## config.mk

```make
export PLATFORM = ihp-sg13g2
export DESIGN_NAME = mem_port_arbiter_flat
export DESIGN_NICKNAME = d
export VERILOG_FILES = /design/src/rtl/mem_port_arbiter_pkg.sv /design/src/rtl/mem_port_arbiter_if.sv /design/src/rtl/mem_port_arbiter.sv /design/src/flat_wrapper.sv
export SDC_FILE = /design/constraint.sdc
export NUM_CORES = 1
export LEC_CHECK = 0
export BUFFER_PORTS_ARGS = -buffer_cell sg13g2_buf_2
export CORE_ASPECT_RATIO = 0.9
export CORE_MARGIN = 25
export CORE_UTILIZATION = 54
export DETAILED_ROUTE_END_ITERATION = 8
export PLACE_DENSITY = 0.87
export SLEW_MARGIN = 40
export SYNTH_ARGS = -nofsm -noshare
export SYNTH_HDL_FRONTEND = slang
export SYNTH_SLANG_ARGS = --single-unit
export TNS_END_PERCENT = 50
```

## constraint.sdc

```tcl
create_clock -name clk -period 4.7 [get_ports clk]
set_input_delay 0.235 -clock clk [delete_from_list [all_inputs] [get_ports clk]]
set_output_delay 0.235 -clock clk [all_outputs]
set_load 0.005 [all_outputs]
```

## src/rtl/mem_port_arbiter_pkg.sv

```systemverilog
// Shared types and defaults for the unified memory-port arbiter.
package mem_port_arbiter_pkg;

  localparam int RV_XLEN        = 32;
  localparam int STARVE_MAX_DEF = 2;

  typedef enum logic [2:0] {
    ARB_IDLE   = 3'd0,
    ARB_I_REQ  = 3'd1,
    ARB_I_WAIT = 3'd2,
    ARB_D_REQ  = 3'd3,
    ARB_D_WAIT = 3'd4,
    ARB_RESP   = 3'd5
  } arb_state_t;

  typedef struct packed {
    logic                 we;
    logic [RV_XLEN/8-1:0] be;
    logic [RV_XLEN-1:0]   addr;
    logic [RV_XLEN-1:0]   wdata;
  } mem_cmd_t;

endpackage

```

## src/rtl/mem_port_arbiter_if.sv

```systemverilog
// Fetch, load/store and memory-bus signals of the arbiter; master is the arbiter side.
interface mem_port_arbiter_if #(parameter int XLEN = 32);

  logic              if_req;
  logic [XLEN-1:0]   if_addr;
  logic              if_flush;
  logic [XLEN-1:0]   if_rdata;
  logic              if_valid;
  logic              if_stall;

  logic              d_req;
  logic              d_we;
  logic [XLEN/8-1:0] d_be;
  logic [XLEN-1:0]   d_addr;
  logic [XLEN-1:0]   d_wdata;
  logic [XLEN-1:0]   d_rdata;
  logic              d_done;
  logic              d_stall;

  logic              mem_req;
  logic              mem_we;
  logic [XLEN/8-1:0] mem_be;
  logic [XLEN-1:0]   mem_addr;
  logic [XLEN-1:0]   mem_wdata;
  logic              mem_gnt;
  logic              mem_rvalid;
  logic [XLEN-1:0]   mem_rdata;

  modport master (
    input  if_req, if_addr, if_flush,
    output if_rdata, if_valid, if_stall,
    input  d_req, d_we, d_be, d_addr, d_wdata,
    output d_rdata, d_done, d_stall,
    output mem_req, mem_we, mem_be, mem_addr, mem_wdata,
    input  mem_gnt, mem_rvalid, mem_rdata
  );

  modport slave (
    output if_req, if_addr, if_flush,
    input  if_rdata, if_valid, if_stall,
    output d_req, d_we, d_be, d_addr, d_wdata,
    input  d_rdata, d_done, d_stall,
    input  mem_req, mem_we, mem_be, mem_addr, mem_wdata,
    output mem_gnt, mem_rvalid, mem_rdata
  );

endinterface

```

## src/rtl/mem_port_arbiter.sv

```systemverilog
// Serialises instruction fetch and load/store traffic onto one memory bus,
// one transaction outstanding, with fetch anti-starvation and redirect drop.
//
// state  | meaning
// IDLE   | no transaction; arbitrate and latch command
// I_REQ  | fetch command on bus, waiting for mem_gnt
// I_WAIT | fetch accepted, waiting for mem_rvalid
// D_REQ  | data command on bus, waiting for mem_gnt
// D_WAIT | data accepted, waiting for mem_rvalid
// RESP   | one-cycle completion pulse to the owner
module mem_port_arbiter
  import mem_port_arbiter_pkg::*;
#(
  parameter int XLEN       = RV_XLEN,
  parameter int STARVE_MAX = STARVE_MAX_DEF
) (
  input  logic                clk,
  input  logic                rst,
  mem_port_arbiter_if.master  bus
);

  localparam int SW = $clog2(STARVE_MAX + 1);

  localparam logic [2:0] S_IDLE   = ARB_IDLE;
  localparam logic [2:0] S_I_REQ  = ARB_I_REQ;
  localparam logic [2:0] S_I_WAIT = ARB_I_WAIT;
  localparam logic [2:0] S_D_REQ  = ARB_D_REQ;
  localparam logic [2:0] S_D_WAIT = ARB_D_WAIT;
  localparam logic [2:0] S_RESP   = ARB_RESP;

  logic [2:0]      r_state;
  logic            r_drop;
  logic            r_resp_d;
  logic [SW-1:0]   r_starve;
  mem_cmd_t        r_cmd;
  logic [XLEN-1:0] r_if_rdata;
  logic [XLEN-1:0] r_d_rdata;

  logic w_pick_d;
  logic w_starved;
  logic w_resp;

  function automatic logic pick_data(input logic if_req, input logic d_req,
                                     input logic starved);
    return d_req & (~if_req | ~starved);
  endfunction

  assign w_starved = (r_starve == SW'(STARVE_MAX));
  assign w_pick_d  = pick_data(bus.if_req, bus.d_req, w_starved);
  assign w_resp    = (r_state == S_RESP);

  always_ff @(posedge clk or posedge rst) begin
    if (rst) begin
      r_state    <= S_IDLE;
      r_drop     <= 1'b0;
      r_resp_d   <= 1'b0;
      r_starve   <= '0;
      r_cmd      <= '0;
      r_if_rdata <= '0;
      r_d_rdata  <= '0;
    end else begin
      case (r_state)
        S_IDLE: begin
          if (!bus.if_req) begin
            r_starve <= '0;
          end
          if (w_pick_d) begin
            r_state     <= S_D_REQ;
            r_resp_d    <= 1'b1;
            r_cmd.we    <= bus.d_we;
            r_cmd.be    <= bus.d_be;
            r_cmd.addr  <= bus.d_addr;
            r_cmd.wdata <= bus.d_wdata;
            if (bus.if_req && !w_starved) begin
              r_starve <= r_starve + SW'(1);
            end
          end else if (bus.if_req) begin
            // Fetches are always full-word reads.
            r_state     <= S_I_REQ;
            r_resp_d    <= 1'b0;
            r_cmd.we    <= 1'b0;
            r_cmd.be    <= '1;
            r_cmd.addr  <= bus.if_addr;
            r_cmd.wdata <= '0;
            r_starve    <= '0;
          end
        end
        S_I_REQ: begin
          if (bus.if_flush) r_drop <= 1'b1;
          if (bus.mem_gnt) r_state <= S_I_WAIT;
        end
        S_I_WAIT: begin
          if (bus.if_flush) r_drop <= 1'b1;
          if (bus.mem_rvalid) begin
            if (!(r_drop || bus.if_flush)) r_if_rdata <= bus.mem_rdata;
            r_state <= S_RESP;
          end
        end
        S_D_REQ: begin
          if (bus.mem_gnt) r_state <= S_D_WAIT;
        end
        S_D_WAIT: begin
          if (bus.mem_rvalid) begin
            r_d_rdata <= bus.mem_rdata;
            r_state   <= S_RESP;
          end
        end
        S_RESP: begin
          r_drop  <= 1'b0;
          r_state <= S_IDLE;
        end
        default: r_state <= S_IDLE;
      endcase
    end
  end

  assign bus.mem_req   = (r_state == S_I_REQ) || (r_state == S_D_REQ);
  assign bus.mem_we    = r_cmd.we;
  assign bus.mem_be    = r_cmd.be;
  assign bus.mem_addr  = r_cmd.addr;
  assign bus.mem_wdata = r_cmd.wdata;

  assign bus.if_rdata = r_if_rdata;
  assign bus.if_valid = w_resp & ~r_resp_d & ~r_drop & ~bus.if_flush;
  assign bus.if_stall = bus.if_req & ~bus.if_valid;

  assign bus.d_rdata = r_d_rdata;
  assign bus.d_done  = w_resp & r_resp_d;
  assign bus.d_stall = bus.d_req & ~bus.d_done;

endmodule

```

## src/flat_wrapper.sv

```systemverilog
// flat-port wrapper written by rule: the top's interface ports become plain ports
module mem_port_arbiter_flat import mem_port_arbiter_pkg::*;
#(
  parameter int XLEN       = RV_XLEN,
  parameter int STARVE_MAX = STARVE_MAX_DEF
)
  (clk, rst, bus_if_req, bus_if_addr, bus_if_flush, bus_if_rdata, bus_if_valid, bus_if_stall, bus_d_req, bus_d_we, bus_d_be, bus_d_addr, bus_d_wdata, bus_d_rdata, bus_d_done, bus_d_stall, bus_mem_req, bus_mem_we, bus_mem_be, bus_mem_addr, bus_mem_wdata, bus_mem_gnt, bus_mem_rvalid, bus_mem_rdata);
  mem_port_arbiter_if #(.XLEN(XLEN)) bus_i ();
  input  logic clk;
  input  logic rst;
  input wire logic [$bits(bus_i.if_req)-1:0] bus_if_req;
  input wire logic [$bits(bus_i.if_addr)-1:0] bus_if_addr;
  input wire logic [$bits(bus_i.if_flush)-1:0] bus_if_flush;
  output wire logic [$bits(bus_i.if_rdata)-1:0] bus_if_rdata;
  output wire logic [$bits(bus_i.if_valid)-1:0] bus_if_valid;
  output wire logic [$bits(bus_i.if_stall)-1:0] bus_if_stall;
  input wire logic [$bits(bus_i.d_req)-1:0] bus_d_req;
  input wire logic [$bits(bus_i.d_we)-1:0] bus_d_we;
  input wire logic [$bits(bus_i.d_be)-1:0] bus_d_be;
  input wire logic [$bits(bus_i.d_addr)-1:0] bus_d_addr;
  input wire logic [$bits(bus_i.d_wdata)-1:0] bus_d_wdata;
  output wire logic [$bits(bus_i.d_rdata)-1:0] bus_d_rdata;
  output wire logic [$bits(bus_i.d_done)-1:0] bus_d_done;
  output wire logic [$bits(bus_i.d_stall)-1:0] bus_d_stall;
  output wire logic [$bits(bus_i.mem_req)-1:0] bus_mem_req;
  output wire logic [$bits(bus_i.mem_we)-1:0] bus_mem_we;
  output wire logic [$bits(bus_i.mem_be)-1:0] bus_mem_be;
  output wire logic [$bits(bus_i.mem_addr)-1:0] bus_mem_addr;
  output wire logic [$bits(bus_i.mem_wdata)-1:0] bus_mem_wdata;
  input wire logic [$bits(bus_i.mem_gnt)-1:0] bus_mem_gnt;
  input wire logic [$bits(bus_i.mem_rvalid)-1:0] bus_mem_rvalid;
  input wire logic [$bits(bus_i.mem_rdata)-1:0] bus_mem_rdata;
  assign bus_i.if_req = bus_if_req;
  assign bus_i.if_addr = bus_if_addr;
  assign bus_i.if_flush = bus_if_flush;
  assign bus_if_rdata = bus_i.if_rdata;
  assign bus_if_valid = bus_i.if_valid;
  assign bus_if_stall = bus_i.if_stall;
  assign bus_i.d_req = bus_d_req;
  assign bus_i.d_we = bus_d_we;
  assign bus_i.d_be = bus_d_be;
  assign bus_i.d_addr = bus_d_addr;
  assign bus_i.d_wdata = bus_d_wdata;
  assign bus_d_rdata = bus_i.d_rdata;
  assign bus_d_done = bus_i.d_done;
  assign bus_d_stall = bus_i.d_stall;
  assign bus_mem_req = bus_i.mem_req;
  assign bus_mem_we = bus_i.mem_we;
  assign bus_mem_be = bus_i.mem_be;
  assign bus_mem_addr = bus_i.mem_addr;
  assign bus_mem_wdata = bus_i.mem_wdata;
  assign bus_i.mem_gnt = bus_mem_gnt;
  assign bus_i.mem_rvalid = bus_mem_rvalid;
  assign bus_i.mem_rdata = bus_mem_rdata;
  mem_port_arbiter #(.XLEN(XLEN), .STARVE_MAX(STARVE_MAX)) u_core (.clk(clk), .rst(rst), .bus(bus_i));
endmodule
```

### Word-level counts from Yosys, hierarchy flattened

Index checks and enable logic that the tools add are counted.

| word-level totals | value |
|---|---|
| logic and storage cells | 68 |
| memories | 0 |
| latch bits | 0 |
| register bits | 140 |
| input port bits | 140 |
| memory bits (read-only) | 0 |
| memory bits (writable) | 0 |

| operators by class | value |
|---|---|
| divide/modulo/power cells | 0 |
| add/sub/neg operators | 1 |
| order comparisons | 0 |
| shifts and indexed selects | 0 |
| multiply operators | 0 |
| reduce and logical (&&, ||, !) cells | 14 |
| multiplexer cells | 16 |
| bitwise logic cells | 16 |
| eq/ne operators | 11 |

Operators with widths:

| kind | number |
|---|---|
| 2-to-1 mux 69 bit | 2 |
| 2-to-1 mux 3 bit | 5 |
| one-hot mux 3 bit (4 select lines) | 1 |
| 2-to-1 mux 2 bit | 4 |
| NOT 1 bit | 8 |
| AND 1 bit | 7 |
| == test 3 x 2 -> 1 bit (second input constant) | 2 |
| == test 3 bit (second input constant) | 2 |
| AND reduction 2 bit | 3 |
| inequality test 2 x 1 -> 1 bit (second input constant) | 2 |
| inequality test 2 bit (second input constant) | 2 |
| AND reduction 4 bit | 1 |
| nonzero test 2 bit | 2 |
| OR reduction 2 bit | 2 |
| == test 3 x 1 -> 1 bit (second input constant) | 1 |
| logical NOT 3 bit | 1 |
| 2-to-1 mux 1 bit | 3 |
| inequality test 3 x 2 -> 1 bit (second input constant) | 1 |
| AND reduction 3 bit | 1 |
| adder 2 x 1 -> 2 bit (second input constant) | 1 |
| == test 2 bit (second input constant) | 1 |
| logical OR 1 bit | 2 |
| one-hot mux 1 bit (2 select lines) | 1 |
| logical AND 1 bit | 1 |
| other kinds (2) | 2 |

### Longest topological paths before layout

Gate-level depths: netlist of run 1.

| depth | value |
|---|---|
| word-level depth | 6 |
| gate-level depth with buffers | 7 |
| depth with buffers taken out | 3 |

### Worst setup path before layout of run 1

Ideal clock, no wire load.

| timing path | value |
|---|---|
| kind | register to register |
| start point | register u_core.r_state[1] |
| end point | register u_core.r_d_rdata[0], in the netlist u_core.bus.d_rdata[0] |
| setup time | 0.122 ns |
| data arrival time | 0.816 ns |
| path buffers | 3 |
| data required time | 4.578 ns |
| stages on the path, launching flop included | 7 |
| path slack | 3.762 ns |
| cells stage by stage | dfrbpq_1 > buf_8 > or2_1 > nor3_2 > buf_8 > buf_8 > mux2_1 |

| between the ends | value |
|---|---|
| longest elaborated chain between the ends | 2 |

RTL lines:

| element | RTL line | text |
|---|---|---|
| start, declared | mem_port_arbiter.sv:31 | `logic [2:0] r_state;` |
| start signal, assigned | mem_port_arbiter.sv:54 | `r_state <= S_IDLE;` |
| start signal, assigned | mem_port_arbiter.sv:68 | `r_state <= S_D_REQ;` |
| start signal, assigned | mem_port_arbiter.sv:79 | `r_state <= S_I_REQ;` |
| == test 3 bit | mem_port_arbiter.sv:62 | `case (r_state)` |
| AND reduction 2 bit (no line) | -- |  |
| end signal, assigned | mem_port_arbiter.sv:104 | `r_d_rdata <= bus.mem_rdata;` |
| end, declared | mem_port_arbiter.sv:37 | `logic [XLEN-1:0] r_d_rdata;` |

No other way between the ends.
A chain may end at the register's enable or synchronous reset.

### Worst setup path after layout of run 1

| timing path | value |
|---|---|
| start point | register u_core.r_state[0] |
| end point | register u_core.r_d_rdata[23], in the netlist u_core.bus.d_rdata[23] |

The elaborated chain is that of the path after synthesis.

==> metrics, run 1 <==
CP delay by family, top=buffers and inverters; setup ws final=3.013 ns; Worst Path Arrival=1.93 ns; Post-synth top flop=dfrbpq_1; top layer reached by signal wires=Metal5; worst reg-to-reg path cell count=6; Hold/Removal Path Class=in -> reg; Final Hold Fails=0; Worst Path Max Fanout=8; DR pass1 iterations=5; Post-Syn Instances=around 620; fin crit period=1.687 ns; Boundary Pins=278; crit path cell chain=buf_1, or2_1, nor3_2, buf_1, buf_1, mux2_1; port bufs=about 280; fillers=919; fin cells=between 900 and 1,000; max-fanout violation count=1; maximum clock insertion buffer count=3; synth top area cells=dfrbpq_1 56%, mux2_1 9.5%, inv_1 4.9%, a221oi_1 3.8%, a21o_1 3.4%; Crit path largest cell delay=0.28 ns; FF+latch area=6858 um^2; PD cells=321.7 nW/um^2; hold buffer count at CTS=0; drc violations=0; Area Growth Syn to Fin=31.73%; Synth top area share=56.26%; pre-CTS setup slack=2.987 ns; vias in the first global route=5,995; Final ANT Viol Nets=0; Slew Limit Fails=0; Core Area=22,090 um^2; CP Class=reg -> reg; FF-to-FF End=u_core.bus.d_rdata[23]; root buf cell=buf_8; startpoint types=register; synthesized area=12,190 um^2; postcts setup bufs=0; Critical Path RT=4.94 ns; final setup skew=around 0.015 ns; Metal3 routed WL=13,540 um; GP Congestion=between 0.5 and 0.6; HPWL after detailed placement=approximately 25,000 um; initial antenna violation count=0; sequential element share of the synthesized area=56.26%; clock transition at the registers of the reported paths=roughly 0.030 ns; CP dominant cell by count=buf_1; die area=between 40,000 and 50,000 um^2; hold depth=3; Chip Width=208.4 um; Seq cells post-synth=140; share of cells above drive strength 1=33.43%; vias=about 5,900; CTS Buf Count=slightly below 50; Synth Area per Inst=between 15 and 20 um^2; DR WL/cell=32.68 um; Final TNS setup=0 ns; failing checks=fanout limit; warnings from Yosys=1; R2R Path Start=u_core.r_state[0]; WHS Endpoint=u_core.bus.mem_be[2]; RSZ-0062 raised after global routing=false; Final Cell Area=approximately 16,000 um^2; Synth cell types=30; peak supply drop=roughly 0.0075 V; Final period util=35.89%; total global-route track usage=10.45%; H-tree levels=5; area leader, netlist=dfrbpq_1; FF-to-FF setup slack=3.01 ns; DP Area=between 10,000 and 15,000 um^2; WP buf/inv=3; Setup crit end kind=register; post-cts gate resize count=0; first-pass GRT wire length=46,380 um; outcome=finished with violations; Post-Syn Nets=756; die height=192.5 um; top post-synthesis cells by count=140 x dfrbpq_1, 110 x inv_1, 64 x mux2_1, 37 x o21ai_1, 36 x a22oi_1; Layout Nets=~1,100; slew at the pin closest to its max-slew limit=approximately 0.43 ns; Initial DRC Count=591; ANT cells=0; worst skew pair latency=0.37 ns; multi-input logic area=3823 um^2; Clock Sinks=140; CTS tree=built; count leader, synth=dfrbpq_1; Metal4 routed WL=1039 um; via/cell ratio=5.964; WL final=32,350 um; Setup violations, final=0; fmax=592.8 MHz; Tap Count=0; grt total ovfl=0; Static Leak=slightly above 500 nW; Hold Startpoint=bus_d_be[2]; Routed Metal2 length=about 18,000 um; placed insts=929; Slew headroom=slightly above 80%; Max Cap Viol=0; slowest CP cell=nor3_2; Rows=37; largest net degree at the start of global routing=17; Starting Density=55.20%
-- area by class of cell --
class                      count  area share, %
sequential                   140          42.71
multi-input combinational    306          23.81
timing repair buffer         371          19.90
clock buffer                  49          9.366
inverter                     112          3.819
clock inverter                12         0.4067
-- flip-flops by register name, indices dropped and copies added (netlist names) --
name / count
u_core.bus.mem_we: 1
u_core.r_starve: 2
u_core.bus.mem_be: 4
u_core.bus.d_rdata: 32
u_core.bus.mem_wdata: 32
u_core.r_drop: 1
u_core.r_state: 3
u_core.bus.mem_addr: 32
u_core.bus.if_rdata: 32
u_core.r_resp_d: 1
-- layout by cell type, fill, tap and decap left out, types with 3 or more instances in the layout --
| master | n |
|---|---|
| buf_16 | 16 |
| buf_2 | 277 |
| nand4_1 | 33 |
| mux2_1 | 64 |
| nor2b_1 | 6 |
| nor4_1 | 3 |
| buf_1 | 94 |
| nand2_1 | 3 |
| a21oi_1 | 4 |
| buf_8 | 33 |
| o21ai_1 | 37 |
| inv_1 | 122 |
| dfrbpq_1 | 140 |
| a21o_1 | 33 |
| and2_1 | 33 |
| a22oi_1 | 36 |
| nor2_1 | 3 |
| or2_1 | 3 |
| or4_1 | 3 |
| a221oi_1 | 32 |
-- worst min-delay path, cell delays in order --
cell and delay, ns:
buf_2 0.06, inv_1 0.03, a22oi_1 0.04
-- routing by layer --
metal / vias up / GRT usage (%)
Metal5: - / 0
Metal4: 2 / 0.2435
Metal3: 190 / 15.37
Metal2: 2723 / 27.55
Metal1: 2989 / -
-- report_power, final --
part,internal (mW),switching [mW]
combinational,0.597,0.583
clock,1.02,0.437
sequential,2.34,0.195
-- metrics by stage --
stage / power [mW] / utilization [%] / hold WS, ns
6_report: 5.167 / 72.71 / 0.03430
5_1_grt: 5.393 / 72.71 / 0.004901
4_1_cts: 5.190 / 72.71 / 0.01881
3_5_place_dp: 3.709 / 65.60 / 0.2888
3_3_place_gp: 3.659 / 65.60 / 0.2841
2_1_floorplan: 3.141 / - / 0.2713
-- cell families (layout without fill, tap and decap cells) --
group	after synthesis	in the layout	synth area share [%]
DFF	140	140	56.26
and+or+nand+nor	100	100	8.321
AOI/OAI and AO/OA	142	142	13.50
muxes	64	64	9.526
buffers and inverters	170	544	12.38
-- worst max-delay path by stage --
stage,start,to,slack [ns],cells past startpoint
floorplan,rst,u_core.bus.d_rdata[0],1.87,1
global placement,rst,u_core.bus.mem_addr[12],3.02,7
detailed placement,rst,u_core.bus.mem_addr[13],2.99,7
CTS,u_core.r_state[0],u_core.bus.d_rdata[23],2.99,6
global route,u_core.r_state[0],u_core.bus.d_rdata[23],2.90,6
finish,u_core.r_state[0],u_core.bus.d_rdata[23],3.01,6
Power figures use the tool's default switching activity.
==> run 2, diff against run 1 <==
CORE_UTILIZATION = 46   (was 54)
PLACE_DENSITY = 0.79   (was 0.87)
clock period = 1.4 ns   (was 4.7 ns; I/O delays follow)
==> run 2 against run 1 <==
Against the previous run:
- the flow still finishes with violations (fanout limit)
- sequential cell count unchanged
- register-to-register slack worse by 2.9 ns
- sequential power rose to 3.4 times the previous value
- die area increased by 13%
- clock skew is 0.0040 ns lower
- global-route usage rose by 0.71 points
- non-clock buffer count up 119
- utilization shrank 3.2 points
- clock power grew to 3.4 times the previous value
- cell count increased by 12%
- worst setup slack worse by 2.9 ns
==> metrics, run 2 (synthesis results as in run 1) <==
outcome=finished with violations; failing checks=fanout limit; Logic pwr share=24.8%; DP Area=around 15,000 um^2; first-pass GRT wire length=55,380 um; total global-route track usage=between 10% and 20%; Tap Count=0; vias in the first global route=6,706; FF-to-FF setup slack=0.12 ns; fin crit period=1.289 ns; final setup skew=0.01103 ns; Final Hold Fails=0; Slew headroom=roughly nine tenths; P_sw=around 4.4 mW; max-fanout violation count=1; Hold/Removal Path Class=in -> reg; share of cells above drive strength 1=about a third; root buf cell=buf_8; DR pass1 iterations=5; startpoint types=register; Critical Path RT=~1.3 ns; Worst Path Max Fanout=7; CTS Buf Count=49; Boundary Pins=approximately 280; pre-CTS setup slack=0.1675 ns; GP Congestion=0.6108; utilization of the core after routing=between 60% and 70%; Area Growth Syn to Fin=47.39%; die area=about 45,000 um^2; via/cell ratio=6.099; Final Cell Area=17,970 um^2; die height=204.4 um; Clock Sinks=140; CP Class=reg -> out; fin cells=1,109; HPWL after detailed placement=25,490 um; WP buf/inv=2; DR WL/cell=34.92 um; FF-to-FF End=u_core.bus.mem_wdata[19]; Setup crit end kind=output port; Rows=40; Worst Path Arrival=about 1.2 ns; most common cell after layout, fill and taps aside=buf_2; worst reg-to-reg path cell count=6; setup ws final=0.1112 ns; Final period util=92.06%; Sw Ratio=24.68%; placed insts=942; end of the critical path=bus_if_stall; CP delay by family, top=simple AND/OR/NAND/NOR gates; Static Leak=681.9 nW; RSZ-0062 raised after global routing=false; Metal4 routed WL=1567 um; Metal3 routed WL=16,280 um; ANT cells=0; initial antenna violation count=0; CTS tree=built; WL final=38,720 um; Initial DRC Count=617; CP Depth=5; Routed Metal2 length=20,850 um; share of power burned in registers=a little under half; most frequent cells in the layout=289 x buf_2, 139 x dfrbpq_1, 121 x inv_1; Hold Worst Slack=0.01874 ns; Power, Total=between 15 and 20 mW; slew at the pin closest to its max-slew limit=0.2841 ns; Crit path largest cell delay=0.23 ns; largest net degree at the start of global routing=17; H-tree levels=5; Setup violations, final=0; fmax=775.9 MHz; worst skew pair latency=0.38 ns; drc violations=0; crit path cell chain=buf_8, nand3b_1, nor4_2, nor2_1, buf_2; Final TNS setup=0 ns; clock transition at the registers of the reported paths=~0.020 ns; Max Cap Viol=0; R2R Path Start=u_core.r_state[0]; Internal=13.52 mW; PD cells=999.2 nW/um^2; Slew Limit Fails=0; vias=6,764; Layout Nets=between 1,000 and 1,500; maximum clock insertion buffer count=3; slowest CP cell=nor4_2; grt total ovfl=0; Chip Width=221.6 um; Starting Density=47.18%; Worst Setup SP=u_core.r_state[2]; port bufs=277; clock network power share=between 20% and 30%; Final ANT Viol Nets=0; peak supply drop=about 0.008 V; Core Area=25,840 um^2
==> run 2: power by group through the flow <==
stage | Sequential (mW) | Clock, mW | Combinational [mW]
2_1_floorplan | 8.40 | 0 | 2.11
3_3_place_gp | 8.43 | 0 | 3.95
3_5_place_dp | 8.48 | 0 | 4.02
4_1_cts | 8.49 | 4.91 | 4.29
5_1_grt | 8.66 | 5.17 | 4.83
6_report | 8.54 | 4.96 | 4.45
==> run 2: metal layers <==
| metal | part of all wire [%] | GRT usage [%] | vias to the layer above |
|---|---|---|---|
| Metal5 | 0.075 | 0 | - |
| Metal4 | 4.0 | 0.1354 | 6 |
| Metal3 | 42 | 16.60 | 259 |
| Metal1 | - | - | 3237 |
| Metal2 | 54 | 29.22 | 3262 |
==> run 2: how the worst min path moves through the flow <==
stage / startpoint / to / depth (start not counted)
finish: bus_d_addr[10] / u_core.bus.mem_addr[10] / 4
global route: bus_d_addr[2] / u_core.bus.mem_addr[2] / 4
CTS: bus_d_addr[6] / u_core.bus.mem_addr[6] / 4
detailed placement: bus_d_be[2] / u_core.bus.mem_be[2] / 3
global placement: bus_d_be[3] / u_core.bus.mem_be[3] / 3
floorplan: bus_d_be[0] / u_core.bus.mem_be[0] / 2
==> run 2: worst reg2reg max path: cells and delay by family, from the launching register on <==
family / cells / stage delay, ns
buf+inv: 3 / 0.51
simple gates: 2 / 0.33
flops: 1 / 0.23
compound gates: 1 / 0.08
==> run 2: area by class of cell <==
class,instances,area (um^2)
multi-input combinational,306,3834
fill,1054,7869
inverter,112,618.7
clock inverter,12,65.32
sequential,140,6860
clock buffer,49,1504
timing repair buffer,490,5086
==> run 2: repair_timing <==
item | CTS | global route
gates resized for setup | 0 | 8
setup buffers | 0 | 2
hold buffers | 104 | 0
endpoints found under the hold margin | 136 | 0
setup endpoints to repair | 0 | 10
==> run 3, diff against run 2 <==
CTS_BUF_LIST = sg13g2_buf_16   (was not set)
GPL_ROUTABILITY_DRIVEN = 0   (was not set)
==> run 3 against run 2 <==
Against the previous run:
- the run still ends with fanout limit unresolved
- first-iteration DRC count is 0.32% higher
- fmax is 2.9% lower
- utilization is 1.0 points higher
- worst hold slack better by 0.0031 ns
- global-route usage decreased by 0.058 points
- routed wire length down 0.88%
- total power rose by 11%
- clock skew is 0.0033 ns higher
- non-clock buffer count decreased by 27
- cell count fell by 2.4%
- critical path type is now reg -> reg
- largest cell class unchanged
- largest power group unchanged
- highest routed layer unchanged
==> metrics, run 3 (synthesis results as in run 1) <==
Static Leak=677.6 nW; ANT cells=0; die height=approximately 200 um; crit path cell chain=nor3_2, buf_2, buf_1, buf_1, nand4_1, o21ai_1; root buf cell=buf_16; fin crit period=1.328 ns; Max Cap Viol=0; Slew headroom=87.96%; clock network power share=35.0%; share of cells above drive strength 1=32.16%; Hold/Removal Path Class=in -> reg; Worst Path Arrival=between 1 and 1.5 ns; Crit path largest cell delay=0.23 ns; H-tree levels=5; DR WL/cell=35.47 um; Layout Nets=1,212; Logic pwr share=~22%; Chip Width=about 220 um; startpoint types=register; vias in the first global route=6,632; Final TNS setup=0 ns; largest net degree at the start of global routing=17; peak supply drop=0.008219 V; Rows=40; Final period util=94.85%; total global-route track usage=11.10%; drc violations=0; setup ws final=about 0.07 ns; Routed Metal2 length=just over 20,000 um; outcome=finished with violations; Final Hold Fails=0; CP dominant cell by count=buf_1; fin cells=1,082; vias=around 6,600; Core Area=25,840 um^2; HPWL after detailed placement=25,490 um; worst skew pair latency=0.29 ns; initial antenna violation count=0; die area=45,300 um^2; postcts setup bufs=0; CTS tree=built; slew at the pin closest to its max-slew limit=0.3019 ns; RSZ-0062 raised after global routing=false; fmax=753.1 MHz; P_sw=4.715 mW; Initial DRC Count=just over 600; CP Class=reg -> reg; Metal4 routed WL=roughly 1600 um; WL final=38,380 um; DR pass1 iterations=5; placed insts=942; pre-CTS setup slack=0.1675 ns; grt total ovfl=0; most common cell after layout, fill and taps aside=buf_2; port bufs=277; WP buf/inv=3; via/cell ratio=6.083; most frequent cells in the layout=289 x buf_2, 140 x dfrbpq_1, 121 x inv_1; Setup violations, final=0; Starting Density=47.18%; slowest CP cell=dfrbpq_1; Worst Path Max Fanout=7; Area Growth Syn to Fin=49.55%; Boundary Pins=between 200 and 300; Critical Path RT=about 1.5 ns; Setup crit end kind=register; CTS Buf Count=49; clock transition at the registers of the reported paths=0.02 ns; Clock Sinks=140; CP delay by family, top=buffers and inverters; max-fanout violation count=1; Sw Ratio=between 20% and 30%; Final ANT Viol Nets=0; Internal=15.13 mW; PD cells=1088 nW/um^2; failing checks=fanout limit; Slew Limit Fails=0; Tap Count=0; maximum clock insertion buffer count=3; final setup skew=between 0.01 and 0.015 ns; share of power burned in registers=43.1%; Metal3 routed WL=16,150 um; first-pass GRT wire length=about 55,000 um
## run 3: changes by cell type in the layout (fill, tap and decap cells not counted), sizes merged
cell         before  now
dlygate4sd3     104   79
buf             435  433
## run 3: area by class of cell
type | instances | area [um^2]
sequential | 140 | 6858
clock buffer | 49 | 2223
fill | 1026 | 7606
clock inverter | 12 | 65.32
multi-input combinational | 306 | 3834
inverter | 112 | 618.7
timing repair buffer | 463 | 4632
## run 3: metal layers
layer | GRT usage (%) | part of all wire, % | vias to the layer above
Metal2 | 29.00 | 54 | 3184
Metal1 | - | - | 3166
Metal5 | 0 | 0.023 | -
Metal4 | 0.3483 | 4.1 | 2
Metal3 | 16.40 | 42 | 230
## run 3: stage by stage
step	hold WS, ns	power [mW]	util (%)	area (um^2)
detailed placement	0.2371	12.50	56.66	14640
global route	0.01291	20.54	70.56	18230
global placement	0.2324	12.38	56.66	14640
floorplan	0.1669	10.50	-	12200
finish	0.02182	19.84	70.56	18230
CTS	0.0001555	19.57	70.51	18220
## run 3: worst register-to-register path: cells and delay by family (launching register included)
family | cells | stage delay (ns)
AO/OA/AOI/OAI | 1 | 0.10
buffers and inverters | 3 | 0.49
flip-flops | 1 | 0.23
AND/OR/NAND/NOR | 2 | 0.38
## run 3: final timing paths
check                                  startpoint                       to  slack, ns  depth (start not counted)
hold / removal                    bus_if_addr[12]  u_core.bus.mem_addr[12]       0.02                          4
min in group asynchronous                     rst   u_core.bus.d_rdata[25]       0.19                          3
hold reg to reg            u_core.bus.mem_addr[3]   u_core.bus.mem_addr[3]       0.29                          2
setup reg to reg                u_core.r_state[0]  u_core.bus.mem_wdata[2]       0.07                          6
max in group asynchronous                     rst  u_core.bus.if_rdata[23]       0.83                          4
setup / recovery                u_core.r_state[0]  u_core.bus.mem_wdata[2]       0.07                          6
## run 3: power groups by stage
stage | logic (mW) | clock network [mW] | registers [mW]
floorplan | 2.11 | 0 | 8.40
global placement | 3.95 | 0 | 8.43
detailed placement | 4.02 | 0 | 8.48
CTS | 4.22 | 6.86 | 8.49
global route | 4.72 | 7.16 | 8.66
finish | 4.35 | 6.95 | 8.55
## run 3: what timing repair did
action,CTS,global route
gates resized for setup,0,2
setup endpoints to repair,0,3
hold buffers,79,0
hold endpoints to repair,108,0
